## src/rtl/video_timing_ctrl.sv

```systemverilog
// Video frame sequencer: produces vsync/hsync/de for a programmed number of
// frames (or continuously until stopped), then always closes with a vsync
// tail so the downstream file model can terminate its frame cleanly.
module video_timing_ctrl #(
    parameter int unsigned H_ACTIVE = 320,
    parameter int unsigned H_FP     = 8,
    parameter int unsigned H_SYNC   = 4,
    parameter int unsigned H_BP     = 8,
    parameter int unsigned V_ACTIVE = 240,
    parameter int unsigned V_FP     = 2,
    parameter int unsigned V_SYNC   = 2,
    parameter int unsigned V_BP     = 2
) (
    input  logic       clk,
    input  logic       rst_n,
    input  logic       i_start,
    input  logic       i_stop,
    input  logic [7:0] i_frame_num,
    output logic       o_vsync,
    output logic       o_hsync,
    output logic       o_de,
    output logic       o_busy,
    output logic       o_done,
    output logic [7:0] o_frame_cnt
);

    localparam int unsigned H_TOTAL = H_SYNC + H_BP + H_ACTIVE + H_FP;
    localparam int unsigned V_TOTAL = V_SYNC + V_BP + V_ACTIVE + V_FP;
    localparam int unsigned HW      = $clog2(H_TOTAL);
    localparam int unsigned VW      = $clog2(V_TOTAL);

    typedef logic [HW-1:0] h_t;
    typedef logic [VW-1:0] v_t;

    localparam h_t H_LAST      = h_t'(H_TOTAL - 1);
    localparam h_t H_SYNC_END  = h_t'(H_SYNC);
    localparam h_t H_DE_BEG    = h_t'(H_SYNC + H_BP);
    localparam h_t H_DE_END    = h_t'(H_SYNC + H_BP + H_ACTIVE);
    localparam v_t V_LAST      = v_t'(V_TOTAL - 1);
    localparam v_t V_SYNC_END  = v_t'(V_SYNC);
    localparam v_t V_DE_BEG    = v_t'(V_SYNC + V_BP);
    localparam v_t V_DE_END    = v_t'(V_SYNC + V_BP + V_ACTIVE);
    localparam v_t V_TAIL_LAST = v_t'(V_SYNC - 1);

    // Every porch/sync/active width must be at least one.
    if (H_ACTIVE < 1 || H_FP < 1 || H_SYNC < 1 || H_BP < 1 ||
        V_ACTIVE < 1 || V_FP < 1 || V_SYNC < 1 || V_BP < 1) begin : g_param_check
        $error("video_timing_ctrl: all timing parameters must be >= 1");
    end

    typedef enum logic [1:0] {
        S_IDLE,
        S_ACTIVE,
        S_TAIL
    } state_e;

    state_e     state_q, state_d;
    logic       launch_q, launch_d;
    h_t         h_q, h_d;
    v_t         v_q, v_d;
    logic [7:0] num_q, num_d;
    logic       stop_q, stop_d;
    logic [7:0] cnt_q, cnt_d;

    logic       vsync_d, hsync_d, de_d, busy_d, done_d;
    logic       vsync_q, hsync_q, de_q, busy_q, done_q;

    logic       line_end, frame_end, tail_end;
    logic [7:0] cnt_inc;

    assign line_end  = (h_q == H_LAST);
    assign frame_end = line_end && (v_q == V_LAST);
    assign tail_end  = line_end && (v_q == V_TAIL_LAST);
    assign cnt_inc   = cnt_q + 8'd1;

    // State register and timing counters.
    always_ff @(posedge clk or negedge rst_n) begin
        if (!rst_n) begin
            state_q  <= S_IDLE;
            launch_q <= 1'b0;
            h_q      <= '0;
            v_q      <= '0;
            num_q    <= '0;
            stop_q   <= 1'b0;
            cnt_q    <= '0;
        end else begin
            state_q  <= state_d;
            launch_q <= launch_d;
            h_q      <= h_d;
            v_q      <= v_d;
            num_q    <= num_d;
            stop_q   <= stop_d;
            cnt_q    <= cnt_d;
        end
    end

    // Next-state and counter sequencing.
    // An accepted start spends one launch cycle in IDLE so that counter
    // position (0,0) lines up with the registered outputs one cycle later;
    // this keeps the counters and the visible outputs on the same timeline.
    always_comb begin
        state_d  = state_q;
        launch_d = 1'b0;
        h_d      = h_q;
        v_d      = v_q;
        num_d    = num_q;
        stop_d   = stop_q;
        cnt_d    = cnt_q;
        unique case (state_q)
            S_IDLE: begin
                if (launch_q) begin
                    state_d = S_ACTIVE;
                    h_d     = '0;
                    v_d     = '0;
                end else if (i_start) begin
                    launch_d = 1'b1;
                    cnt_d    = '0;
                    num_d    = i_frame_num;
                    stop_d   = 1'b0;
                end
            end
            S_ACTIVE: begin
                stop_d = stop_q | i_stop;
                h_d    = line_end ? '0 : h_q + h_t'(1);
                if (line_end) begin
                    v_d = v_q + v_t'(1);
                end
                if (frame_end) begin
                    cnt_d = cnt_inc;
                    v_d   = '0;
                    if (((num_q != '0) && (cnt_inc == num_q)) || stop_q || i_stop) begin
                        state_d = S_TAIL;
                    end
                end
            end
            S_TAIL: begin
                h_d = line_end ? '0 : h_q + h_t'(1);
                if (line_end) begin
                    v_d = v_q + v_t'(1);
                end
                if (tail_end) begin
                    state_d = S_IDLE;
                    h_d     = '0;
                    v_d     = '0;
                end
            end
            default: begin
                state_d = S_IDLE;
            end
        endcase
    end

    // Output decode from the upcoming counter position.
    always_comb begin
        vsync_d = 1'b0;
        hsync_d = 1'b0;
        de_d    = 1'b0;
        busy_d  = (state_d != S_IDLE);
        done_d  = (state_q == S_TAIL) && (state_d == S_IDLE);
        if (state_d == S_ACTIVE) begin
            vsync_d = (v_d < V_SYNC_END);
            hsync_d = (h_d < H_SYNC_END);
            de_d    = (h_d >= H_DE_BEG) && (h_d < H_DE_END) &&
                      (v_d >= V_DE_BEG) && (v_d < V_DE_END);
        end else if (state_d == S_TAIL) begin
            vsync_d = 1'b1;
            hsync_d = (h_d < H_SYNC_END);
        end
    end

    // Registered outputs.
    always_ff @(posedge clk or negedge rst_n) begin
        if (!rst_n) begin
            vsync_q <= 1'b0;
            hsync_q <= 1'b0;
            de_q    <= 1'b0;
            busy_q  <= 1'b0;
            done_q  <= 1'b0;
        end else begin
            vsync_q <= vsync_d;
            hsync_q <= hsync_d;
            de_q    <= de_d;
            busy_q  <= busy_d;
            done_q  <= done_d;
        end
    end

    assign o_vsync     = vsync_q;
    assign o_hsync     = hsync_q;
    assign o_de        = de_q;
    assign o_busy      = busy_q;
    assign o_done      = done_q;
    assign o_frame_cnt = cnt_q;

endmodule

```

## config.mk

```make
export PLATFORM = ihp-sg13g2
export DESIGN_NAME = video_timing_ctrl
export DESIGN_NICKNAME = d
export VERILOG_FILES = /design/src/rtl/video_timing_ctrl.sv
export SDC_FILE = /design/constraint.sdc
export NUM_CORES = 1
export LEC_CHECK = 0
export BUFFER_PORTS_ARGS = -buffer_cell sg13g2_buf_2
export CORE_UTILIZATION = 58
export CTS_CLUSTER_SIZE = 7
export DETAILED_ROUTE_END_ITERATION = 16
export PLACE_DENSITY = 0.8
export SLEW_MARGIN = 40
export SYNTH_ARGS = -nofsm -noshare
export SYNTH_HDL_FRONTEND = slang
export SYNTH_SLANG_ARGS = --single-unit
```

## constraint.sdc

```tcl
create_clock -name clk -period 1.8 [get_ports clk]
set_input_delay 0.18 -clock clk [delete_from_list [all_inputs] [get_ports clk]]
set_output_delay 0.18 -clock clk [all_outputs]
set_load 0.03 [all_outputs]
```

==> results of run 1 <==
==> placed cells by master (no fill, tap or decap), types with 6 or more instances in the layout <==
cell | synthesis | final
inv_1 | 17 | 23
buf_1 | 8 | 37
nand2b_1 | 14 | 14
and4_1 | 6 | 6
a22oi_1 | 10 | 10
nor2_1 | 25 | 24
buf_2 | 4 | 29
a21o_1 | 13 | 13
nor3_1 | 18 | 17
dfrbpq_1 | 42 | 39
nand4_1 | 7 | 7
nor2b_1 | 7 | 7
nand2_1 | 27 | 27
nand3_1 | 14 | 14
mux2_1 | 14 | 14
and2_1 | 6 | 6
a21oi_1 | 18 | 18
buf_4 | 1 | 10
o21ai_1 | 31 | 31
nor4_1 | 7 | 6
==> flip-flops by register name, indices dropped and copies added (netlist names) <==
name         count
o_done           1
v_q              8
o_busy           1
h_q              9
o_de             1
launch_q         1
o_hsync          1
stop_q           1
o_vsync          1
state_q          2
num_q            8
o_frame_cnt      8
==> stage by stage <==
stage / util, % / setup TNS [ns]
final: 68.7 / 0
after global routing: 68.7 / -0.0393
after CTS: 67.2 / 0
after detailed placement: 65.1 / 0
after global placement: 65.1 / 0
after floorplan: - / 0
==> cell families (layout without fill, tap and decap cells) <==
group                  Yosys count  after routing
AND/OR/NAND/NOR                150            150
AO/OA/AOI/OAI                   73             73
flip-flops                      42             42
buffers and inverters           31            100
multiplexers                    15             15
XOR/XNOR                         5              5
==> layout make-up <==
class	count	area share, %
clock buffers	9	2.43
inverters	18	1.85
multi-input cells	243	46.7
clock inverters	6	0.606
flip-flops and latches	42	38.3
repair buffers	67	10.1
==> routing by layer <==
layer   GRT usage, %  up-vias  routed length, um  share of wire (%)
Metal5             0        -                  0                  0
Metal4             0        0                701                7.6
Metal3          12.6      118               3910                 43
Metal2          21.4     1138               4590                 50
Metal1             -     1291                  -                  -
==> worst max-delay path: stages (launching register included) <==
cell,delay (ns)
dfrbpq_2,0.21
nand3_1,0.10
nor4_2,0.22
buf_1,0.12
nand4_1,0.11
buf_2,0.13
nand4_1,0.04
nand4_1,0.15
or2_1,0.15
nor4_2,0.19
a21o_1,0.15
==> how the worst max path moves through the flow <==
stage / to
6_report: o_vsync
5_1_grt: o_vsync
4_1_cts: o_vsync
3_3_place_gp: o_vsync
3_5_place_dp: o_vsync
2_1_floorplan: o_vsync
==> what timing repair did <==
action | 4_1_cts | 5_1_grt
hold buffers | 0 | 0
setup buffers | 0 | 10
resized for setup | 0 | 9
endpoints found under the setup margin | 0 | 2
==> power groups by stage <==
stage                     Clock, mW  Sequential [mW]  Combinational [mW]
after floorplan                   0             1.68               0.573
after global placement            0             1.67               0.801
after detailed placement          0             1.68               0.815
after CTS                     0.420             1.66               0.824
after global routing          0.463             1.68               0.960
final                         0.410             1.66               0.876
==> impl_metrics.ini, run 1 <==
[die]
num_rows = 23
die_x_um = 126
taps = 0
die_y_um = 126
coreArea_um2 = 7850
ios = 25
start_util_pct = 60.7
dieArea_um2 = 15800

[synthesis]
synth_xor_xnor_area_share_pct = 1.53
ys_seq_area_share_pct = 43.2
syn-cell-area_um2 = 4760
yosys.area.top_type_share_pct = 43.2
synth_comb_area_leader = simple AND/OR/NAND/NOR gates
synthMuxAreaShare_pct = 5.76
synthDistinctLibCells = 32
ys_warn_count = 1
syn_nets = 328
synth_ff_type = dfrbpq_1
synth.largest_area_cell = dfrbpq_1
syn_inst = 316
synthTopCellsByCount = dfrbpq_1 (42), o21ai_1 (31), nand2_1 (27)
syn_avg_cell_area_um2 = 15.1
synthTopCellsByArea = dfrbpq_1 (43%), o21ai_1 (5.9%), mux2_1 (5.3%)
yosys.area_share.simple_pct = 29.7
yosys_register_bits = 42
yosysMostFrequentCell = dfrbpq_1
synth_compound_area_share_pct = 15.4

[clock_network]
cts_buffers = 9
clk_latency_ns = 0.23
root_buffer = buf_4
ctsHtreeMaxLevel = 3
path_clk_slew_ns = 0.05
clock_sinks = 42
cts_buffer_depth = 2
cts_tree = done

[timing]
layout_worst_path_cycle_share_pct = 94.4
slew_headroom_pct = 89.1
tightest_slew_ns = 0.273
max_freq_mhz = 588
rsz0062_at_grt = yes
final-max-slew-violation-count = 0
holdWs_ns = 0.116
fin_skew_ns = 0.00867
hold_viol = 0
finalSetupViolations = 0
timing.final.ws_setup_ns = 0.100
drv_fanout = 0
period_needed_ns = 1.70

[route]
drc = 0
drtIter0Drc = 160
wl_per_cell_um = 23.9
drtPass1Iterations = 5
avgViaCountPerCell = 6.62
antenna_left = 0
drt_wl_total_um = 9200
num_vias = 2547

[status]
status = completed

[power_and_ir_drop]
internal-power_mw = 2.12
powerDensity_nw_per_um2 = 547
ir_drop_v = 0.00754
total_power_mw = 2.95
switchingPower_mw = 0.825
swShare_pct = 28.0
power_frac_seq_pct = 56.4
clock_power_share_pct = 13.9
combPwrFrac_pct = 29.7
power_leakage_nw = 185

[worst_setup_path]
reg2reg_to = o_vsync
arrival_ns = 1.81
start_kind = register
cp-end-kind = register
reg2reg_from = h_q[1]
reg2regPathDepth = 10
critPathKind = reg2reg
startpoint = h_q[1]
reg2reg_slack_ns = 0.10
path_max_fanout = 5
crit_required_ns = 1.91

[hold_path]
hold_end = num_q[0]
hold_path_depth = 3
min_from = i_frame_num[0]
hold_path.class = in2reg

[placed_design]
placed_area_um2 = 5110
hpwl_um = 6920
place.gp.congestion = 0.509
placed_cells_incl_taps = 360
pre_cts_slack_ns = 0.0783
port_buffers = 24

[cells_and_area]
final_area_um2 = 5390
syn2layout_area_growth_pct = 13.2
multi_input_area_um2 = 2510
seqCellArea_um2 = 2060
drive_above_1_share_pct = 13.5
final_cells = 385
nets = 393
fillers = 368
n_antenna_cell = 0

[global_routing]
grt-ovfl-total = 0
grt_usage_pct = 8.24
grt_start_max_net_pins = 9
first_global_vias = 2487
grt_pass1_wl_um = 14700
antenna_found_initial = 0

[run]
maxCapViolCount = 0
Note: power is estimated with default switching activity, not from simulation.
==> run 2: changes to the inputs <==
--- a/config.mk
+++ b/config.mk
@@ -6,10 +6,11 @@
 export NUM_CORES = 1
 export LEC_CHECK = 0
 export BUFFER_PORTS_ARGS = -buffer_cell sg13g2_buf_2
-export CORE_UTILIZATION = 58
+export CORE_UTILIZATION = 54
 export CTS_CLUSTER_SIZE = 7
 export DETAILED_ROUTE_END_ITERATION = 16
-export PLACE_DENSITY = 0.8
+export PLACE_DENSITY = 0.78
+export SETUP_SLACK_MARGIN = 0.3
 export SLEW_MARGIN = 40
 export SYNTH_ARGS = -nofsm -noshare
 export SYNTH_HDL_FRONTEND = slang
==> constraint.sdc (replaced) <==
create_clock -name clk -period 1.4 [get_ports clk]
set_input_delay 0.14 -clock clk [delete_from_list [all_inputs] [get_ports clk]]
set_output_delay 0.14 -clock clk [all_outputs]
set_load 0.03 [all_outputs]
==> run 2 against run 1 <==
The flow now finishes with violations (negative setup slack). Sequential power increased by 28%. First-iteration DRC count rose by 73%. Sequential cell count stayed put. Critical path type unchanged. Critical endpoint unchanged. Highest routed layer is now Metal5.
==> impl_metrics.ini, run 2 (same netlist as run 1, synthesis figures left out) <==
[status]
status = finished, violations left
violations = negative setup slack

[timing]
tightest_slew_ns = 0.247
max_freq_mhz = 634
drv_fanout = 0
finalSetupViolations = 15
fin_skew_ns = 0.00912
timing.final.ws_setup_ns = -0.177
layout_worst_path_cycle_share_pct = 113
rsz0062_at_grt = yes
slew_headroom_pct = 90.1
hold_viol = 0
period_needed_ns = 1.58
final-max-slew-violation-count = 0

[route]
num_vias = 2956
dr.max_layer_used = Metal5
metal4_length_um = 860
avgViaCountPerCell = 6.28
wl_metal3_um = 4240
wl_per_cell_um = 24.0
route.layer.metal2.wl_um = 6120
drtIter0Drc = 277
drt_wl_total_um = 11300
drc = 0
antenna_left = 0
drtPass1Iterations = 4

[power_and_ir_drop]
clock_power_share_pct = 13.7
swShare_pct = 29.0
combPwrFrac_pct = 34.6
power_leakage_nw = 176
power_frac_seq_pct = 51.7
ir_drop_v = 0.00930
switchingPower_mw = 1.19
total_power_mw = 4.12
powerDensity_nw_per_um2 = 646
internal-power_mw = 2.92

[die]
num_rows = 24
coreArea_um2 = 8490
die_y_um = 129
die_x_um = 129
start_util_pct = 56.0
ios = 25
taps = 0
dieArea_um2 = 16600

[global_routing]
antenna_found_initial = 0
grt_pass1_wl_um = 17400
grt_start_max_net_pins = 9
grt-ovfl-total = 0
grt_usage_pct = 9.49
first_global_vias = 2793

[cells_and_area]
nets = 478
top_register = h_q
syn2layout_area_growth_pct = 33.9
mostFrequentLayoutCell = buf_1
final_area_um2 = 6370
largest_reg_flops = 9
n_antenna_cell = 0
drive_above_1_share_pct = 24.8
layout_common_cells = buf_1 (89), buf_2 (49), dfrbpq_1 (33)

[clock_network]
cts_tree = done
clk_latency_ns = 0.24
cts_buffer_depth = 2
ctsHtreeMaxLevel = 3
path_clk_slew_ns = 0.05
root_buffer = buf_4
cts_buffers = 9
clock_sinks = 42

[worst_setup_path]
slowest_stage = dfrbpq_2
cp_cell_sequence = nand3_1 > nor4_2 > buf_2 > nand4_1 > buf_2 > buf_2 > buf_8 > a22oi_1 > nor3_2 > a21o_1 > nor3_1 > a21o_1
cp_common_cell = buf_2
crit_required_ns = 1.53
start_kind = register
critPathKind = reg2reg
arrival_ns = 1.71
cp-end-kind = register
slowest_delay_ns = 0.20
path_max_fanout = 4

[hold_path]
hold_path.class = in2reg

[placed_design]
port_buffers = 24
hpwl_um = 7970
placed_area_um2 = 5680
place.gp.congestion = 0.447

[run]
maxCapViolCount = 0
==> run 2: changes by cell type in the layout (fill, tap and decap cells not counted), moves of 6 or more <==
cell	change
dfrbpq_2	+6
nand2_1	-6
nor3_2	+6
buf_2	+20
dfrbpq_1	-6
buf_8	+10
nor3_1	-6
nand2_2	+6
buf_1	+52
==> run 2: routing by layer <==
metal   track usage [%]  vias up
Metal3             13.3      146
Metal5                0        -
Metal2             26.1     1337
Metal1                -     1463
Metal4            0.172       10
==> run 2: per-stage QoR <==
step | setup TNS (ns) | utilization, % | instances | worst slack [ns] | hold slack, ns
2_1_floorplan | -0.362 | - | 316 | -0.171 | 0.236
3_3_place_gp | -0.424 | 66.9 | 425 | -0.108 | 0.290
3_5_place_dp | -1.14 | 66.9 | 425 | -0.197 | 0.301
4_1_cts | -0.631 | 71.4 | 453 | -0.145 | 0.0538
5_1_grt | -3.27 | 75.0 | 471 | -0.298 | 0.0566
6_report | -1.81 | 75.0 | 471 | -0.177 | 0.0645
==> run 2: path summary, 6_finish.rpt <==
kind / startpoint / end / slack [ns] / cells past startpoint
max in group asynchronous: rst_n / o_frame_cnt[3] / 0.85 / 3
min in group asynchronous: rst_n / o_frame_cnt[7] / 0.17 / 1
worst min register to register: stop_q / stop_q / 0.31 / 2
worst max-delay path: h_q[1] / o_vsync / -0.18 / 12
worst min-delay path: i_frame_num[0] / num_q[0] / 0.06 / 3
worst max register to register: h_q[1] / o_vsync / -0.18 / 12
==> run 2: timing repair <==
item	CTS	global route
pin swaps	16	17
setup buffers	12	18
gates resized for setup	26	32
hold buffers	0	0
setup endpoints to repair	37	40
cloned	0	0
endpoints found under the hold margin	0	0
==> run 2: worst max-delay path, delay by kind of cell, from the launching register on <==
family	cells	cell delay, ns
AO/OA/AOI/OAI	3	0.34
flip-flops	1	0.20
AND/OR/NAND/NOR	5	0.51
buffers and inverters	4	0.43
==> run 2: area by class of cell <==
cell class	instances	area [um2]
clock buffers	10	138
clock inverters	6	32.7
fillers	378	2120
inverters	18	102
multi-input cells	243	2630
flip-flops and latches	42	2070
repair buffers	152	1390
==> run 2: power groups by stage <==
stage	Combinational, mW	Clock, mW	Sequential [mW]
2_1_floorplan	0.773	0	2.16
3_3_place_gp	1.18	0	2.13
3_5_place_dp	1.22	0	2.14
4_1_cts	1.29	0.570	2.12
5_1_grt	1.56	0.618	2.15
6_report	1.42	0.566	2.13
==> run 3: changes to the inputs <==
--- a/config.mk
+++ b/config.mk
@@ -6,10 +6,10 @@
 export NUM_CORES = 1
 export LEC_CHECK = 0
 export BUFFER_PORTS_ARGS = -buffer_cell sg13g2_buf_2
-export CORE_UTILIZATION = 54
+export CORE_UTILIZATION = 58
 export CTS_CLUSTER_SIZE = 7
 export DETAILED_ROUTE_END_ITERATION = 16
-export PLACE_DENSITY = 0.78
+export PLACE_DENSITY = 0.8
 export SETUP_SLACK_MARGIN = 0.3
 export SLEW_MARGIN = 40
 export SYNTH_ARGS = -nofsm -noshare
==> constraint.sdc (replaced) <==
create_clock -name clk -period 2.05 [get_ports clk]
set_input_delay 0.205 -clock clk [delete_from_list [all_inputs] [get_ports clk]]
set_output_delay 0.205 -clock clk [all_outputs]
set_load 0.03 [all_outputs]
==> run 3 against run 2 <==
The run now ends clean. Via count shrank 13%. Clock power down 36%. Non-clock buffer count fell by 89. Clock skew is 0.0040 ns lower. Utilization decreased by 6.8 points. Global-route usage is 1.2 points lower. Critical path type unchanged.
==> impl_metrics.ini, run 3 (same netlist as run 1, synthesis figures left out) <==
[route]
wl_metal3_um = 3910
avgViaCountPerCell = 6.72
route.layer.metal2.wl_um = 4810
antenna_left = 0
wl_per_cell_um = 24.2
drt_wl_total_um = 9220
drtPass1Iterations = 4
drc = 0
num_vias = 2560
metal4_length_um = 508
drtIter0Drc = 143

[power_and_ir_drop]
total_power_mw = 2.56
ir_drop_v = 0.00469
power_leakage_nw = 186
powerDensity_nw_per_um2 = 478

[cells_and_area]
syn2layout_area_growth_pct = 12.5
fillers = 372
top_register = h_q
mostFrequentLayoutCell = dfrbpq_1
seqCellArea_um2 = 2060
n_antenna_cell = 0
largest_reg_flops = 9
nets = 389
multi_input_area_um2 = 2520
fin_util_pct = 68.3
final_area_um2 = 5360
drive_above_1_share_pct = 13.1
layout_common_cells = dfrbpq_1 (39), buf_1 (36), o21ai_1 (31)

[timing]
final-max-slew-violation-count = 0
fin_tns_setup_ns = 0
period_needed_ns = 1.77
layout_worst_path_cycle_share_pct = 86.5
fin_skew_ns = 0.00509
finalSetupViolations = 0
slew_headroom_pct = 84.4
timing.final.ws_setup_ns = 0.278
drv_fanout = 0
max_freq_mhz = 564
rsz0062_at_grt = yes
tightest_slew_ns = 0.390
hold_viol = 0

[die]
die_x_um = 126
start_util_pct = 60.7
coreArea_um2 = 7850
ios = 25
taps = 0
dieArea_um2 = 15800
die_y_um = 126
num_rows = 23

[clock_network]
ctsHtreeMaxLevel = 3
ctsHoldBuffers = 0
cts_buffer_depth = 2
clk_latency_ns = 0.23
cts_tree = done
cts_buffers = 9
root_buffer = buf_4
clock_sinks = 42
path_clk_slew_ns = 0.05

[worst_setup_path]
slowest_stage = or4_1
slowest_delay_ns = 0.25
critPathBufInv = 1
reg2reg_slack_ns = 0.28
cp-end-kind = register
critPathKind = reg2reg
critPathTopFamily = simple AND/OR/NAND/NOR gates
path_max_fanout = 5
cp_cell_sequence = nand3_1 > nor4_2 > nand3_1 > buf_1 > or2_1 > and3_1 > or4_1 > nor4_2 > a21o_1
start_kind = register
arrival_ns = 1.89
crit_required_ns = 2.17

[global_routing]
grt_usage_pct = 8.28
grt_pass1_wl_um = 14600
first_global_vias = 2365
grt_start_max_net_pins = 9
grt-ovfl-total = 0
antenna_found_initial = 0

[placed_design]
pre_cts_slack_ns = 0.258
place.gp.congestion = 0.468
port_buffers = 24
placed_area_um2 = 5060
hpwl_um = 6860

[status]
status = completed

[run]
maxCapViolCount = 0

[hold_path]
hold_path.class = in2reg
[run 3: cell count changes in the layout (fill, tap and decap cells not counted), sizes merged]
| cell | delta |
|---|---|
| buf | -90 |
[run 3: repair_timing]
item	4_1_cts	5_1_grt
pin swaps	3	9
setup buffers	5	8
endpoints found under the setup margin	2	5
gates resized for setup	0	9
[run 3: layout make-up]
cell class                 count  share of cell area (%)
clock inverter                 6                   0.610
clock buffer                   9                    2.44
timing repair buffer          63                    9.55
multi-input combinational    243                    47.0
inverter                      18                    1.86
sequential                    42                    38.5
[run 3: worst register-to-register path, stage by stage, from the launching register on]
cell and delay [ns]:
dfrbpq_2 0.22, nand3_1 0.11, nor4_2 0.23, nand3_1 0.16, buf_1 0.12, or2_1 0.12, and3_1 0.09, or4_1 0.25
nor4_2 0.22, a21o_1 0.15
[run 3: metrics by stage]
step,hold WS (ns),instances
after floorplan,0.276,316
after global placement,0.295,353
after detailed placement,0.298,353
after CTS,0.147,373
after global routing,0.132,381
final,0.148,381
[run 3: worst paths after layout]
kind                                start    endpoint  cells after the start
setup / recovery                   h_q[1]     o_vsync                      9
hold / removal             i_frame_num[0]    num_q[0]                      3
setup reg to reg                   h_q[1]     o_vsync                      9
hold reg to reg                    stop_q      stop_q                      2
max in group asynchronous           rst_n  state_q[1]                      3
min in group asynchronous           rst_n    num_q[2]                      1
[run 3: per-layer routing]
metal   share of wire, %  vias up  global-route usage, %
Metal1                 -     1287                      -
Metal2                52     1171                   22.4
Metal3                42      102                   12.0
Metal4               5.5        0                 0.0604
Metal5                 0        -                      0
[run 3: power by group]
group / switching (mW) / total [mW] / internal [mW]
logic: 0.409 / 0.732 / 0.323
clock network: 0.195 / 0.365 / 0.170
registers: 0.117 / 1.47 / 1.35
